`src/rtl/clk_speed_switch_ctrl.sv`:
```
// clk_speed_switch_ctrl
// Owns the gen_speed select of the clock divider and sequences glitch-safe
// speed changes: gate the derived clocks, hold the divider in reset while
// the select moves, let the new clocks settle, then ungate. Single clock
// domain (local_clk), asynchronous active-low reset.
module clk_speed_switch_ctrl #(
    parameter logic [1:0] RESET_SPEED   = 2'b00,
    parameter int         QUIET_CYCLES  = 4,
    parameter int         RST_CYCLES    = 2,
    parameter int         SETTLE_CYCLES = 66
) (
    input  logic       local_clk,
    input  logic       rst,
    input  logic       req_valid,
    input  logic [1:0] req_speed,
    output logic       req_ready,
    output logic [1:0] gen_speed,
    output logic       clk_gate_n,
    output logic       div_rst_n,
    output logic       busy,
    output logic       done,
    output logic       err
);

    // Elaboration-time guard on the counter load values (8-bit counter).
    if (QUIET_CYCLES < 1 || QUIET_CYCLES > 255) begin : g_bad_quiet
        $error("QUIET_CYCLES must be in 1..255");
    end
    if (RST_CYCLES < 1 || RST_CYCLES > 255) begin : g_bad_rst
        $error("RST_CYCLES must be in 1..255");
    end
    if (SETTLE_CYCLES < 1 || SETTLE_CYCLES > 255) begin : g_bad_settle
        $error("SETTLE_CYCLES must be in 1..255");
    end

    // Counter reload values: a phase of N cycles counts N-1 down to 0.
    localparam logic [7:0] QUIET_LOAD  = 8'(QUIET_CYCLES - 1);
    localparam logic [7:0] RST_LOAD    = 8'(RST_CYCLES - 1);
    localparam logic [7:0] SETTLE_LOAD = 8'(SETTLE_CYCLES - 1);

    localparam logic [1:0] SPEED_ILLEGAL = 2'b11;

    typedef enum logic [1:0] {
        IDLE   = 2'b00,
        GATE   = 2'b01,
        DRST   = 2'b10,
        SETTLE = 2'b11
    } state_t;

    state_t     state_q, state_d;
    logic [7:0] cnt_q, cnt_d;
    logic [1:0] target_q, target_d;
    logic [1:0] gen_q, gen_d;
    logic       gate_n_q, gate_n_d;
    logic       drst_n_q, drst_n_d;
    logic       done_q, done_d;
    logic       err_q, err_d;

    // State register; reset drops any switch in progress back to IDLE.
    always_ff @(posedge local_clk or negedge rst) begin
        if (!rst) begin
            state_q <= IDLE;
        end else begin
            state_q <= state_d;
        end
    end

    // Next-state and registered-output decode for the switch sequence.
    always_comb begin
        state_d  = state_q;
        cnt_d    = cnt_q;
        target_d = target_q;
        gen_d    = gen_q;
        gate_n_d = gate_n_q;
        drst_n_d = drst_n_q;
        done_d   = 1'b0;
        err_d    = 1'b0;

        unique case (state_q)
            IDLE: begin
                // req_ready is high throughout IDLE, so req_valid alone is the handshake.
                if (req_valid) begin
                    if (req_speed == SPEED_ILLEGAL) begin
                        err_d = 1'b1;
                    end else if (req_speed == gen_q) begin
                        // Already running at the requested speed: acknowledge without gating.
                        done_d = 1'b1;
                    end else begin
                        target_d = req_speed;
                        gate_n_d = 1'b0;
                        cnt_d    = QUIET_LOAD;
                        state_d  = GATE;
                    end
                end
            end
            GATE: begin
                if (cnt_q == 8'd0) begin
                    // The select moves only together with the divider reset, under the gate.
                    gen_d    = target_q;
                    drst_n_d = 1'b0;
                    cnt_d    = RST_LOAD;
                    state_d  = DRST;
                end else begin
                    cnt_d = cnt_q - 8'd1;
                end
            end
            DRST: begin
                if (cnt_q == 8'd0) begin
                    drst_n_d = 1'b1;
                    cnt_d    = SETTLE_LOAD;
                    state_d  = SETTLE;
                end else begin
                    cnt_d = cnt_q - 8'd1;
                end
            end
            SETTLE: begin
                if (cnt_q == 8'd0) begin
                    gate_n_d = 1'b1;
                    done_d   = 1'b1;
                    state_d  = IDLE;
                end else begin
                    cnt_d = cnt_q - 8'd1;
                end
            end
            default: begin
                state_d = IDLE;
            end
        endcase
    end

    // Registered control outputs and phase counter.
    always_ff @(posedge local_clk or negedge rst) begin
        if (!rst) begin
            cnt_q    <= 8'd0;
            gen_q    <= RESET_SPEED;
            gate_n_q <= 1'b1;
            drst_n_q <= 1'b1;
            done_q   <= 1'b0;
            err_q    <= 1'b0;
        end else begin
            cnt_q    <= cnt_d;
            gen_q    <= gen_d;
            gate_n_q <= gate_n_d;
            drst_n_q <= drst_n_d;
            done_q   <= done_d;
            err_q    <= err_d;
        end
    end

    // Latched request target; only meaningful while a switch is in flight.
    always_ff @(posedge local_clk) begin
        target_q <= target_d;
    end

    assign req_ready  = (state_q == IDLE);
    assign busy       = (state_q != IDLE);
    assign gen_speed  = gen_q;
    assign clk_gate_n = gate_n_q;
    assign div_rst_n  = drst_n_q;
    assign done       = done_q;
    assign err        = err_q;

    // done and err come from mutually exclusive branches of the IDLE decode.
    a_done_err_excl : assert property (@(posedge local_clk) !(done && err));

endmodule

```
`config.mk`:
```
export PLATFORM = asap7
export DESIGN_NAME = clk_speed_switch_ctrl
export DESIGN_NICKNAME = d
export VERILOG_FILES = /design/src/rtl/clk_speed_switch_ctrl.sv
export SDC_FILE = /design/constraint.sdc
export NUM_CORES = 1
export LEC_CHECK = 0
export ABC_CLOCK_PERIOD_IN_PS = 410
export BUFFER_PORTS_ARGS = -buffer_cell BUFx2_ASAP7_75t_R
export CAP_MARGIN = 0
export CORE_MARGIN = 1
export CORE_UTILIZATION = 40
export CORNER = WC
export CTS_CLUSTER_DIAMETER = 50
export DETAILED_ROUTE_END_ITERATION = 8
export GPL_ROUTABILITY_DRIVEN = 0
export PLACE_DENSITY = 0.63
export SLEW_MARGIN = 0
export SYNTH_ARGS = -nofsm -noshare
export SYNTH_HDL_FRONTEND = slang
export SYNTH_SLANG_ARGS = --single-unit
```
`constraint.sdc`:
```
# times in ps, capacitances in fF
create_clock -name local_clk -period 410 [get_ports local_clk]
set_clock_uncertainty 10 [all_clocks]
set_input_delay 41 -clock local_clk [delete_from_list [all_inputs] [get_ports local_clk]]
set_output_delay 41 -clock local_clk [all_outputs]
set_load 0.5 [all_outputs]
```
# Yosys cells after proc, flatten, opt, wreduce, memory -nomap -nowiden

Cells that the tools add are included.

Output and inout port bits: 8
Logic and storage cells: 63
Bits of input ports: 5
Register bits after elaboration: 18

Reductions and logical operators: 11
Equality and inequality tests: 12
Add/subtract/negate cells: 1
Bitwise operators: 2
Muxes and demuxes: 29

Operators by type and width:

| cell                                                                  | number |
|---|---|
| 8-bit two-way mux                                                     | 6 |
| 8-bit case mux with 4 select lines                                    | 1 |
| 2-bit != test, second input constant                                  | 7 |
| 1-bit two-way mux                                                     | 12 |
| 2-bit two-way mux                                                     | 6 |
| 8-bit zero test                                                       | 1 |
| 2-bit case mux with 4 select lines                                    | 1 |
| 4-bit AND reduction                                                   | 2 |
| 8-bit by 1-bit subtractor with 8-bit output, second input constant    | 1 |
| 2-bit equality test, second input constant                            | 3 |
| 1-bit case mux with 2 select lines                                    | 3 |
| 6-bit AND reduction                                                   | 1 |
| 2-bit nonzero test                                                    | 3 |
| 5-bit AND reduction                                                   | 1 |
| 3-bit AND reduction                                                   | 1 |
| 2-bit by 1-bit equality test with 1-bit output, second input constant | 1 |
| 2-bit equality test                                                   | 1 |
| 2-bit zero test                                                       | 1 |
| 1-bit NOT                                                             | 2 |
| 2-bit AND reduction                                                   | 1 |

# Depth between registers and ports, before layout

Gate-level depths: netlist of the first run.

Depth in word-level cells: 5
Mapped depth: 6
Gate-level depth less buffers: 5

# Worst setup path before layout of the first run

No wires, ideal clock.

Path type: register to register
Start point: register cnt_q[2]
End point: register cnt_q[5]
Library setup time: 38.3 ps
Required time: 361.7 ps
Buffers on the path: 1
Data arrival time: 342.1 ps
Period minus slack after synthesis: 390.3 ps
Cell stages (with the launch flop): 6
Setup slack: 19.7 ps
Cells stage by stage: DFFASRHQNx1 > AND4x1 > BUFx6f > AND2x4 > OR5x2 > NAND3x2

Word-level cells in the longest chain between the ends: 3
Elaborated cells on any way between the ends: 8
Those cells by class: add/sub: 1; eq/ne: 1; mux: 4; reduce/logical: 2

Ends and longest elaborated chain:

| element                                                                               | RTL line | RTL |
|---|---|---|
| start, declared                                                                       | 51       | `logic [7:0] cnt_q, cnt_d;` |
| start signal, assigned                                                                | 141      | `cnt_q <= cnt_d;` |
| 8-bit by 1-bit subtractor with 8-bit output / 8-bit zero test (equally long branches) | --       |  |
| 8-bit two-way mux, or another cell as far along                                       | 117      | `if (cnt_q == 8'd0) begin` |
| 8-bit case mux with 4 select lines / 4-bit AND reduction (equally long branches)      | --       |  |

Several ways; a longest one is shown, not always the timed one. The select of a mux whose other input is x is not followed.
A chain may end at the register's enable or synchronous reset.

# Final worst setup path of the first run

Start point: register state_q[0]
End point: output port busy

Word-level cells in the longest chain between the ends: 1

Ends and longest elaborated chain:

| element                | RTL line | RTL |
|---|---|---|
| start, declared        | 50       | `state_t state_q, state_d;` |
| start signal, assigned | 64       | `state_q <= state_d;` |
| 2-bit nonzero test     | 156      | `assign busy = (state_q != IDLE);` |
| end, declared          | 20       | `output logic busy,` |

No other way between the ends.

==> results of run 1 <==
-- kinds of logic after synthesis --
| family | share of synthesized area (%) |
|---|---|
| simple gates | 26.34 |
| compound gates | 21.67 |
| buf+inv | 9.604 |
| flops | 40.18 |
| xor+xnor | 1.938 |
| other cells | 0.2643 |
-- synthesized netlist by cell type (3+ instances only) --
cell,n
BUFx6f,4
NAND2x1,8
AO21x1,7
INVx1,16
OR3x1,8
OR4x1,3
NAND3x1,3
OA21x2,5
AND3x1,4
DFFASRHQNx1,16
OAI21x1,5
AOI21x1,5
-- power by group through the flow --
stage | clock network (µW) | logic (µW) | registers [µW]
after floorplan | 0 | 111 | 76.0
after global placement | 0 | 127 | 76.1
after detailed placement | 0 | 128 | 76.8
after CTS | 20.5 | 129 | 75.6
after global routing | 22.0 | 137 | 76.0
final | 20.2 | 130 | 74.8
-- worst max-delay path, delay by kind of cell, from the launching register on --
kind	cells	cell delay (ps)
buffers and inverters	2	94
flip-flops	1	127
AND/OR/NAND/NOR	1	45
-- state kept, by name, indices dropped and copies added, names as in the netlist --
name        count
err             1
clk_gate_n      1
div_rst_n       1
done            1
target_q        2
gen_speed       2
state_q         2
cnt_q           8
-- repair_timing --
| action | 4_1_cts | 5_1_grt |
|---|---|---|
| hold buffers | 6 | 0 |
| endpoints found under the hold margin | 17 | 0 |
| setup buffers | 0 | 1 |
| endpoints found under the setup margin | 0 | 1 |
-- per-stage QoR --
stage          utilization [%]  worst slack (ps)  cells
3_3_place_gp             49.15             38.53    191
4_1_cts                  50.99             9.507    201
6_report                 51.18             24.84    202
5_1_grt                  51.18             11.67    202
3_5_place_dp             49.15             34.99    191
2_1_floorplan                -             19.66    128
-- metal layers --
metal / vias to the layer above / global-route usage (%) / wire (µm)
M5: 0 / 1.701 / 9
M4: 13 / 1.561 / 16
M1: 461 / - / -
M3: 59 / 11.39 / 149
M6: 0 / 0 / 0
M7: - / 0 / 0
M2: 666 / 12.17 / 113
-- final cells by class --
| cell class | instances | area [µm²] | area share (%) |
|---|---|---|---|
| tie | 16 | 0.6998 | 3.456 |
| multi-input combinational | 71 | 8.267 | 40.82 |
| clock buffer | 4 | 0.2916 | 1.440 |
| tap | 46 | 1.341 | 6.623 |
| timing repair buffer | 30 | 2.187 | 10.80 |
| sequential | 18 | 6.648 | 32.83 |
| inverter | 17 | 0.8165 | 4.032 |
-- worst min-delay path by stage --
stage / to / startpoint / depth (start not counted) / slack (ps)
floorplan: clk_gate_n$_DFFE_PN1P_ / rst / 0 / -12
global placement: cnt_q[0]$_DFFE_PN0P_ / rst / 1 / 53
detailed placement: cnt_q[2]$_DFFE_PN0P_ / rst / 1 / 55
CTS: div_rst_n$_DFFE_PN1P_ / rst / 4 / 10
global route: div_rst_n$_DFFE_PN1P_ / rst / 4 / 6
finish: div_rst_n$_DFFE_PN1P_ / rst / 4 / 8
==> results.py, run 1 <==
metrics = {
    "yosys": {
        "async_flop_share_pct": 88.89,
        "synth_flop_cell": "DFFASRHQNx1",
        "syn-cell-area_um2": 16.55,
        "ys_seq_area_share_pct": 40.18,
        "yosysTopAreaCellShare_pct": 36.65,
        "synth_area_leader_cell": "DFFASRHQNx1",
        "yosysWarnings": 1,
        "ys_types": 33,
        "synth_area_leaders": "DFFASRHQNx1 37%, INVx1 4.2%, NAND2x1 4.2%",
        "netlist_instances": 113,
        "syn_area_per_cell_um2": 0.1464,
        "synth_seq_cells": 18,
    },
    "worst_setup_path": {
        "cp-startpoint": "state_q[0]$_DFFE_PN0P_",
        "slowest_stage": "DFFASRHQNx1",
        "crit_path_frequent_cell": "BUFx2",
        "regToRegSetupSlack_ps": 36,
        "critPathCaptureType": "output pin",
        "rr_worst_depth": 4,
        "r2r-end": "cnt_q[5]$_DFFE_PN0P_",
        "timing.rr.start": "cnt_q[2]$_DFFE_PN0P_",
        "slowest_delay_ps": 127,
        "crit_required_ps": 359,
        "startpoint_type": "register",
        "worstPathCellList": "NAND2x2 -> BUFx2 -> BUFx2",
        "setup.worst_path.end": "busy",
        "crit_path_max_fanout": 9,
        "critPathKind": "reg2out",
        "arrival_ps": 334,
    },
    "clock_network": {
        "cts.reportedPaths.clkPinSlew_ps": 52,
        "cts_buffers": 3,
        "cts_num_sinks": 18,
        "clock_latency_ps": 68,
        "cts.repair.resized": 0,
        "max-clock-path-buffers": 2,
        "cts_tree": "done",
        "cts_root_buf": "BUFx2",
        "htreeDepth": 1,
    },
    "power": {
        "power.switching_uw": 94.33,
        "p_sw_share_pct": 41.87,
        "design_power_total_uw": 225.3,
        "p_int_uw": 130.8,
        "clkPwrFrac_pct": 9.0,
        "comb_power_share_pct": 57.9,
        "leakagePower_uw": 0.1855,
        "power_density_nw_per_um2": 11130,
        "worst_ir_drop_vdd_mv": 2.654,
        "seq_power_share_pct": 33.2,
    },
    "min_path": {
        "hp-class": "in2async",
    },
    "global_routing": {
        "grt-ovfl-total": 0,
        "grt_max_degree": 15,
        "grt_use_total_pct": 5.510,
        "grt_pass1_vias": 1096,
        "grt_pass1_wl_um": 484,
    },
    "drt": {
        "wl_um": 289,
        "vias": 1199,
        "wl_per_cell_um": 1.431,
        "drtIter0Drc": 8,
        "drt-pass1-iter-count": 4,
        "drc": 0,
        "ant_nets": 0,
        "vias_per_cell": 5.936,
    },
    "placed_design": {
        "hpwl_um": 221.6,
        "dpl-instance-area_um2": 19.45,
        "port_buffers": 12,
    },
    "timing": {
        "whs_ps": 7.951,
        "slew_headroom_pct": 69.41,
        "finalCritPeriodShare_pct": 93.94,
        "setup_violations": 0,
        "worst_pin_slew_ps": 97.88,
        "rsz0062_at_grt": "no",
        "hold_viol": 0,
        "fmax_mhz": 2596,
        "drv_slew": 0,
        "fin_crit_ps": 385.2,
        "setup-tns-final_ps": 0,
    },
    "cells_and_area": {
        "final_common_cell": "BUFx2",
        "fin_nets": 162,
        "final_cell_mix": "34 x BUFx2, 16 x INVx1, 16 x DFFASRHQNx1, 16 x TIEHIx1",
        "drive_above_1_share_pct": 34.62,
        "n_antenna_cell": 0,
        "areaGrowthSynthToFinish_pct": 22.38,
        "fillers": 221,
        "finalInstanceArea_um2": 20.25,
    },
    "floorplan": {
        "dieArea_um2": 71.10,
        "initial_utilization_pct": 41.82,
        "design.portCount": 13,
        "core_area_um2": 39.57,
        "die_h_um": 8.432,
        "fp-row-count": 23,
        "die_w_um": 8.432,
    },
    "outcome": {
        "status": "finished clean",
    },
    "run": {
        "maxCapViolations": 0,
    },
}
Power figures use the tool's default switching activity.
==> run 2, diff against run 1 <==
- CTS_BUF_LIST: not set -> BUFx16f_ASAP7_75t_R
==> run 2 against run 1 <==
Compared with the run above: sequential power up 2%; sequential share of layout area shrank 0.44 points; non-clock buffer count is 6 lower; register-to-register slack is essentially flat; final cell count decreased by 3.0%; total power is 15% higher; clock power increased to 2.8 times the previous value; maximum frequency increased by 2.6%; die area unchanged; highest routed layer unchanged; routed wire length shrank 2.4%; first-iteration DRC count increased to 2.6 times the previous value.
==> results.py, run 2 (synthesis gave the netlist of run 1 again) <==
metrics = {
    "clock_network": {
        "htreeDepth": 1,
        "cts_root_buf": "BUFx16f",
        "cts_tree": "done",
        "clock_latency_ps": 50,
        "max-clock-path-buffers": 2,
        "cts_buffers": 3,
        "postCtsSetupRepairBufs": 0,
        "cts_num_sinks": 18,
        "cts.reportedPaths.clkPinSlew_ps": 15,
    },
    "power": {
        "p_sw_share_pct": 37.45,
        "design_power_total_uw": 259.8,
        "power.switching_uw": 97.31,
        "power_density_nw_per_um2": 12660,
        "worst_ir_drop_vdd_mv": 4.699,
        "comb_power_share_pct": 49.3,
        "seq_power_share_pct": 29.3,
        "leakagePower_uw": 0.1964,
        "p_int_uw": 162.3,
        "clkPwrFrac_pct": 21.4,
    },
    "drt": {
        "drtIter0Drc": 21,
        "drt-pass1-iter-count": 2,
        "drc": 0,
        "vias": 1128,
        "wl_per_cell_um": 1.439,
        "ant_nets": 0,
        "vias_per_cell": 5.755,
        "wl_um": 282,
    },
    "global_routing": {
        "grt-ovfl-total": 0,
        "grt_use_total_pct": 5.426,
        "grt_max_degree": 17,
        "grt_pass1_vias": 1082,
        "grt_pass1_wl_um": 482,
    },
    "placed_design": {
        "port_buffers": 12,
        "dpl-instance-area_um2": 19.45,
        "place_inst": 191,
        "hpwl_um": 221.6,
    },
    "floorplan": {
        "die_h_um": 8.432,
        "fp-row-count": 23,
        "die_w_um": 8.432,
        "core_area_um2": 39.57,
        "design.portCount": 13,
        "initial_utilization_pct": 41.82,
        "dieArea_um2": 71.10,
    },
    "min_path": {
        "hp-class": "in2reg",
    },
    "timing": {
        "worst_pin_slew_ps": 117.3,
        "finalCritPeriodShare_pct": 91.57,
        "fmax_mhz": 2664,
        "fin_crit_ps": 375.4,
        "slew_headroom_pct": 63.35,
        "drv_slew": 0,
        "setup-tns-final_ps": 0,
        "hold_viol": 0,
        "rsz0062_at_grt": "no",
        "setup_violations": 0,
    },
    "cells_and_area": {
        "utilization_pct": 51.88,
        "layoutNonFillerInstCount": 196,
        "finalInstanceArea_um2": 20.53,
        "drive_above_1_share_pct": 31.33,
        "largest_reg_flops": 8,
        "seq_area_um2": 6.648,
        "regMostFlops": "cnt_q",
        "n_antenna_cell": 0,
        "fin_nets": 156,
        "multi_input_area_um2": 8.267,
        "final_cell_mix": "24 x BUFx2, 17 x INVx1, 16 x DFFASRHQNx1, 16 x TIEHIx1",
        "fillers": 210,
        "final_common_cell": "BUFx2",
        "areaGrowthSynthToFinish_pct": 24.05,
    },
    "worst_setup_path": {
        "slowest_delay_ps": 124,
        "arrival_ps": 384,
        "slowest_stage": "DFFASRHQNx1",
        "startpoint_type": "register",
        "critPathCaptureType": "register",
        "critPathKind": "reg2reg",
        "crit_required_ps": 418,
        "worstPathCellList": "NAND2x2 -> BUFx2 -> AND5x1 -> AOI21x1 -> OAI21x1",
        "crit_path_max_fanout": 9,
    },
    "run": {
        "maxCapViolations": 0,
    },
    "outcome": {
        "status": "finished clean",
    },
}
-- run 2: metal layers --
metal  vias up  GRT usage (%)  routed length [µm]
M7           -              0                   0
M6           0              0                   0
M1         449              -                   -
M5           0          1.449                   9
M3          36          11.44                 145
M4          10          1.621                  13
M2         633          11.84                 114
-- run 2: path summary, 6_finish.rpt --
path,from,depth (start not counted),end,slack (ps)
worst min-delay path,req_valid,2,err$_DFF_PN0_,17
worst min register to register,target_q[1]$_DFFE_PP_,1,target_q[1]$_DFFE_PP_,70
max in group asynchronous,rst,2,clk_gate_n$_DFFE_PN1P_,305
worst max register to register,state_q[0]$_DFFE_PN0P_,5,cnt_q[3]$_DFFE_PN0P_,35
worst max-delay path,state_q[0]$_DFFE_PN0P_,5,cnt_q[3]$_DFFE_PN0P_,35
min in group asynchronous,rst,2,cnt_q[0]$_DFFE_PN0P_,20
-- run 2: what timing repair did --
| action | CTS | global route |
|---|---|---|
| hold buffers | 1 | 0 |
| hold endpoints to repair | 8 | 0 |
| resized for setup | 0 | 0 |
-- run 2: critical path, delay by kind of cell, from the launching register on --
family / cells / cell delay, ps
DFF: 1 / 124
buffers and inverters: 1 / 58
AOI/OAI and AO/OA: 2 / 34
and+or+nand+nor: 2 / 117
-- run 2: power by group through the flow --
stage / Combinational [µW] / Sequential [µW] / Clock (µW)
after floorplan: 111 / 76.0 / 0
after global placement: 127 / 76.1 / 0
after detailed placement: 128 / 76.8 / 0
after CTS: 129 / 76.3 / 56.1
after global routing: 135 / 77.4 / 57.6
final: 128 / 76.1 / 55.6
-- run 2: final cells by class --
type                       count  area share [%]
timing repair buffer          24           8.523
multi-input combinational     71           40.27
inverter                      17           3.977
clock inverter                 1          0.2131
sequential                    18           32.39
tap                           46           6.534
clock buffer                   3           4.688
tie                           16           3.409
-- run 2: stage by stage --
stage               setup WS (ps)  hold WS [ps]
finish                      34.56         17.44
global placement            38.53         53.02
global route                23.84         17.48
CTS                         35.52         17.18
detailed placement          34.99         54.57
floorplan                   19.66        -11.84
==> run 3, diff against run 2 <==
- CORE_ASPECT_RATIO: not set -> 0.9
- RECOVER_POWER: not set -> 50
==> run 3 against run 2 <==
Compared with the run above: clock-buffer cell count stayed put; sequential power shrank 0.7%; worst setup slack better by 0.17 ps; register-to-register slack about the same; combinational power barely moved; critical path type unchanged.
==> results.py, run 3 (synthesis gave the netlist of run 1 again) <==
metrics = {
    "global_routing": {
        "grt_max_degree": 17,
        "grt_use_total_pct": 5.545,
        "grt-ovfl-total": 0,
        "grt_pass1_wl_um": 507,
        "grt_pass1_vias": 1121,
    },
    "timing": {
        "worst_pin_slew_ps": 116.6,
        "hold_viol": 0,
        "drv_slew": 0,
        "rsz0062_at_grt": "no",
        "fmax_mhz": 2665,
        "slew_headroom_pct": 63.55,
        "setup-tns-final_ps": 0,
        "setup_ws_ps": 34.74,
        "fin_crit_ps": 375.3,
        "setup_violations": 0,
        "finalCritPeriodShare_pct": 91.53,
    },
    "placed_design": {
        "port_buffers": 12,
        "place_ws_ps": 40.48,
        "hpwl_um": 232.5,
        "place_inst": 189,
    },
    "drt": {
        "drtIter0Drc": 15,
        "vias_per_cell": 6.124,
        "drc": 0,
        "vias": 1188,
        "wl_per_cell_um": 1.521,
        "wl_um": 295,
        "ant_nets": 0,
        "drt-pass1-iter-count": 2,
    },
    "worst_setup_path": {
        "critPathKind": "reg2reg",
        "regToRegSetupSlack_ps": 35,
        "arrival_ps": 381,
        "crit_required_ps": 416,
        "startpoint_type": "register",
        "crit_path_max_fanout": 6,
        "critPathCaptureType": "register",
    },
    "outcome": {
        "status": "finished clean",
    },
    "power": {
        "leakagePower_uw": 0.1964,
        "worst_ir_drop_vdd_mv": 3.380,
        "design_power_total_uw": 261.3,
        "power_density_nw_per_um2": 12770,
    },
    "cells_and_area": {
        "fin_nets": 156,
        "drive_above_1_share_pct": 31.33,
        "areaGrowthSynthToFinish_pct": 23.70,
        "final_common_cell": "BUFx2",
        "layoutNonFillerInstCount": 194,
        "regMostFlops": "cnt_q",
        "final_cell_mix": "24 x BUFx2, 17 x INVx1, 16 x DFFASRHQNx1, 16 x TIEHIx1",
        "largest_reg_flops": 8,
        "n_antenna_cell": 0,
    },
    "clock_network": {
        "cts_tree": "done",
        "cts.reportedPaths.clkPinSlew_ps": 15,
        "cts_num_sinks": 18,
        "htreeDepth": 1,
        "max-clock-path-buffers": 2,
        "postCtsSetupRepairBufs": 0,
        "clock_latency_ps": 50,
        "cts_buffers": 3,
        "cts_root_buf": "BUFx16f",
    },
    "floorplan": {
        "design.portCount": 13,
        "core_area_um2": 40.10,
        "initial_utilization_pct": 41.27,
        "fp-row-count": 22,
        "die_w_um": 8.779,
        "die_h_um": 8.101,
        "dieArea_um2": 71.12,
    },
    "min_path": {
        "hp-class": "in2reg",
    },
    "run": {
        "maxCapViolations": 0,
    },
}
-- run 3: cell counts in the layout (fill, tap and decap cells not counted) --
Identical to the previous run, type by type.
-- run 3: per-stage QoR --
stage                     area (µm²)  utilization [%]  hold slack (ps)
final                          20.47            51.05            16.66
after global routing           20.47            51.05            16.26
after CTS                      20.47            51.05            16.04
after global placement         19.39            48.36            53.27
after floorplan                17.20                -           -11.84
after detailed placement       19.39            48.36            53.98
-- run 3: layer usage --
metal  vias up  wire length (µm)  global-route usage [%]
M1         449                 -                       -
M2         660               118                   12.77
M3          67               139                   10.83
M4          12                26                   1.794
M5           0                10                   1.691
M6           0                 0                       0
M7           -                 0                       0
-- run 3: what timing repair did --
item | 4_1_cts | 5_1_grt
endpoints found under the hold margin | 9 | 0
resized for setup | 0 | 0
hold buffers | 1 | 0
-- run 3: worst max-delay path: stages (launching register included) --
cell and delay [ps]:
DFFASRHQNx1 87, AND4x1 85, INVx1 32, OR5x2 95, NAND3x2 29
-- run 3: worst paths after layout --
path / to / start / cells past startpoint
min in group asynchronous: cnt_q[0]$_DFFE_PN0P_ / rst / 2
worst max-delay path: cnt_q[5]$_DFFE_PN0P_ / cnt_q[0]$_DFFE_PN0P_ / 4
worst max register to register: cnt_q[5]$_DFFE_PN0P_ / cnt_q[0]$_DFFE_PN0P_ / 4
worst min register to register: target_q[1]$_DFFE_PP_ / target_q[1]$_DFFE_PP_ / 1
worst min-delay path: err$_DFF_PN0_ / req_valid / 2
max in group asynchronous: div_rst_n$_DFFE_PN1P_ / rst / 2
-- run 3: layout make-up --
| type | instances | area (µm²) |
|---|---|---|
| clock buffer | 3 | 0.9623 |
| clock inverter | 1 | 0.04374 |
| fill | 205 | 19.62 |
| inverter | 17 | 0.8165 |
| multi-input combinational | 71 | 8.267 |
| sequential | 18 | 6.648 |
| tap | 44 | 1.283 |
| tie | 16 | 0.6998 |
| timing repair buffer | 24 | 1.750 |
-- run 3: where the power goes --
| group | switching (µW) | internal, µW | leakage (µW) |
|---|---|---|---|
| Sequential | 14.2 | 61.4 | 0.0406 |
| Combinational | 68.5 | 61.0 | 0.134 |
| Clock | 16.2 | 39.9 | 0.0216 |
| Total | 98.9 | 162 | 0.196 |
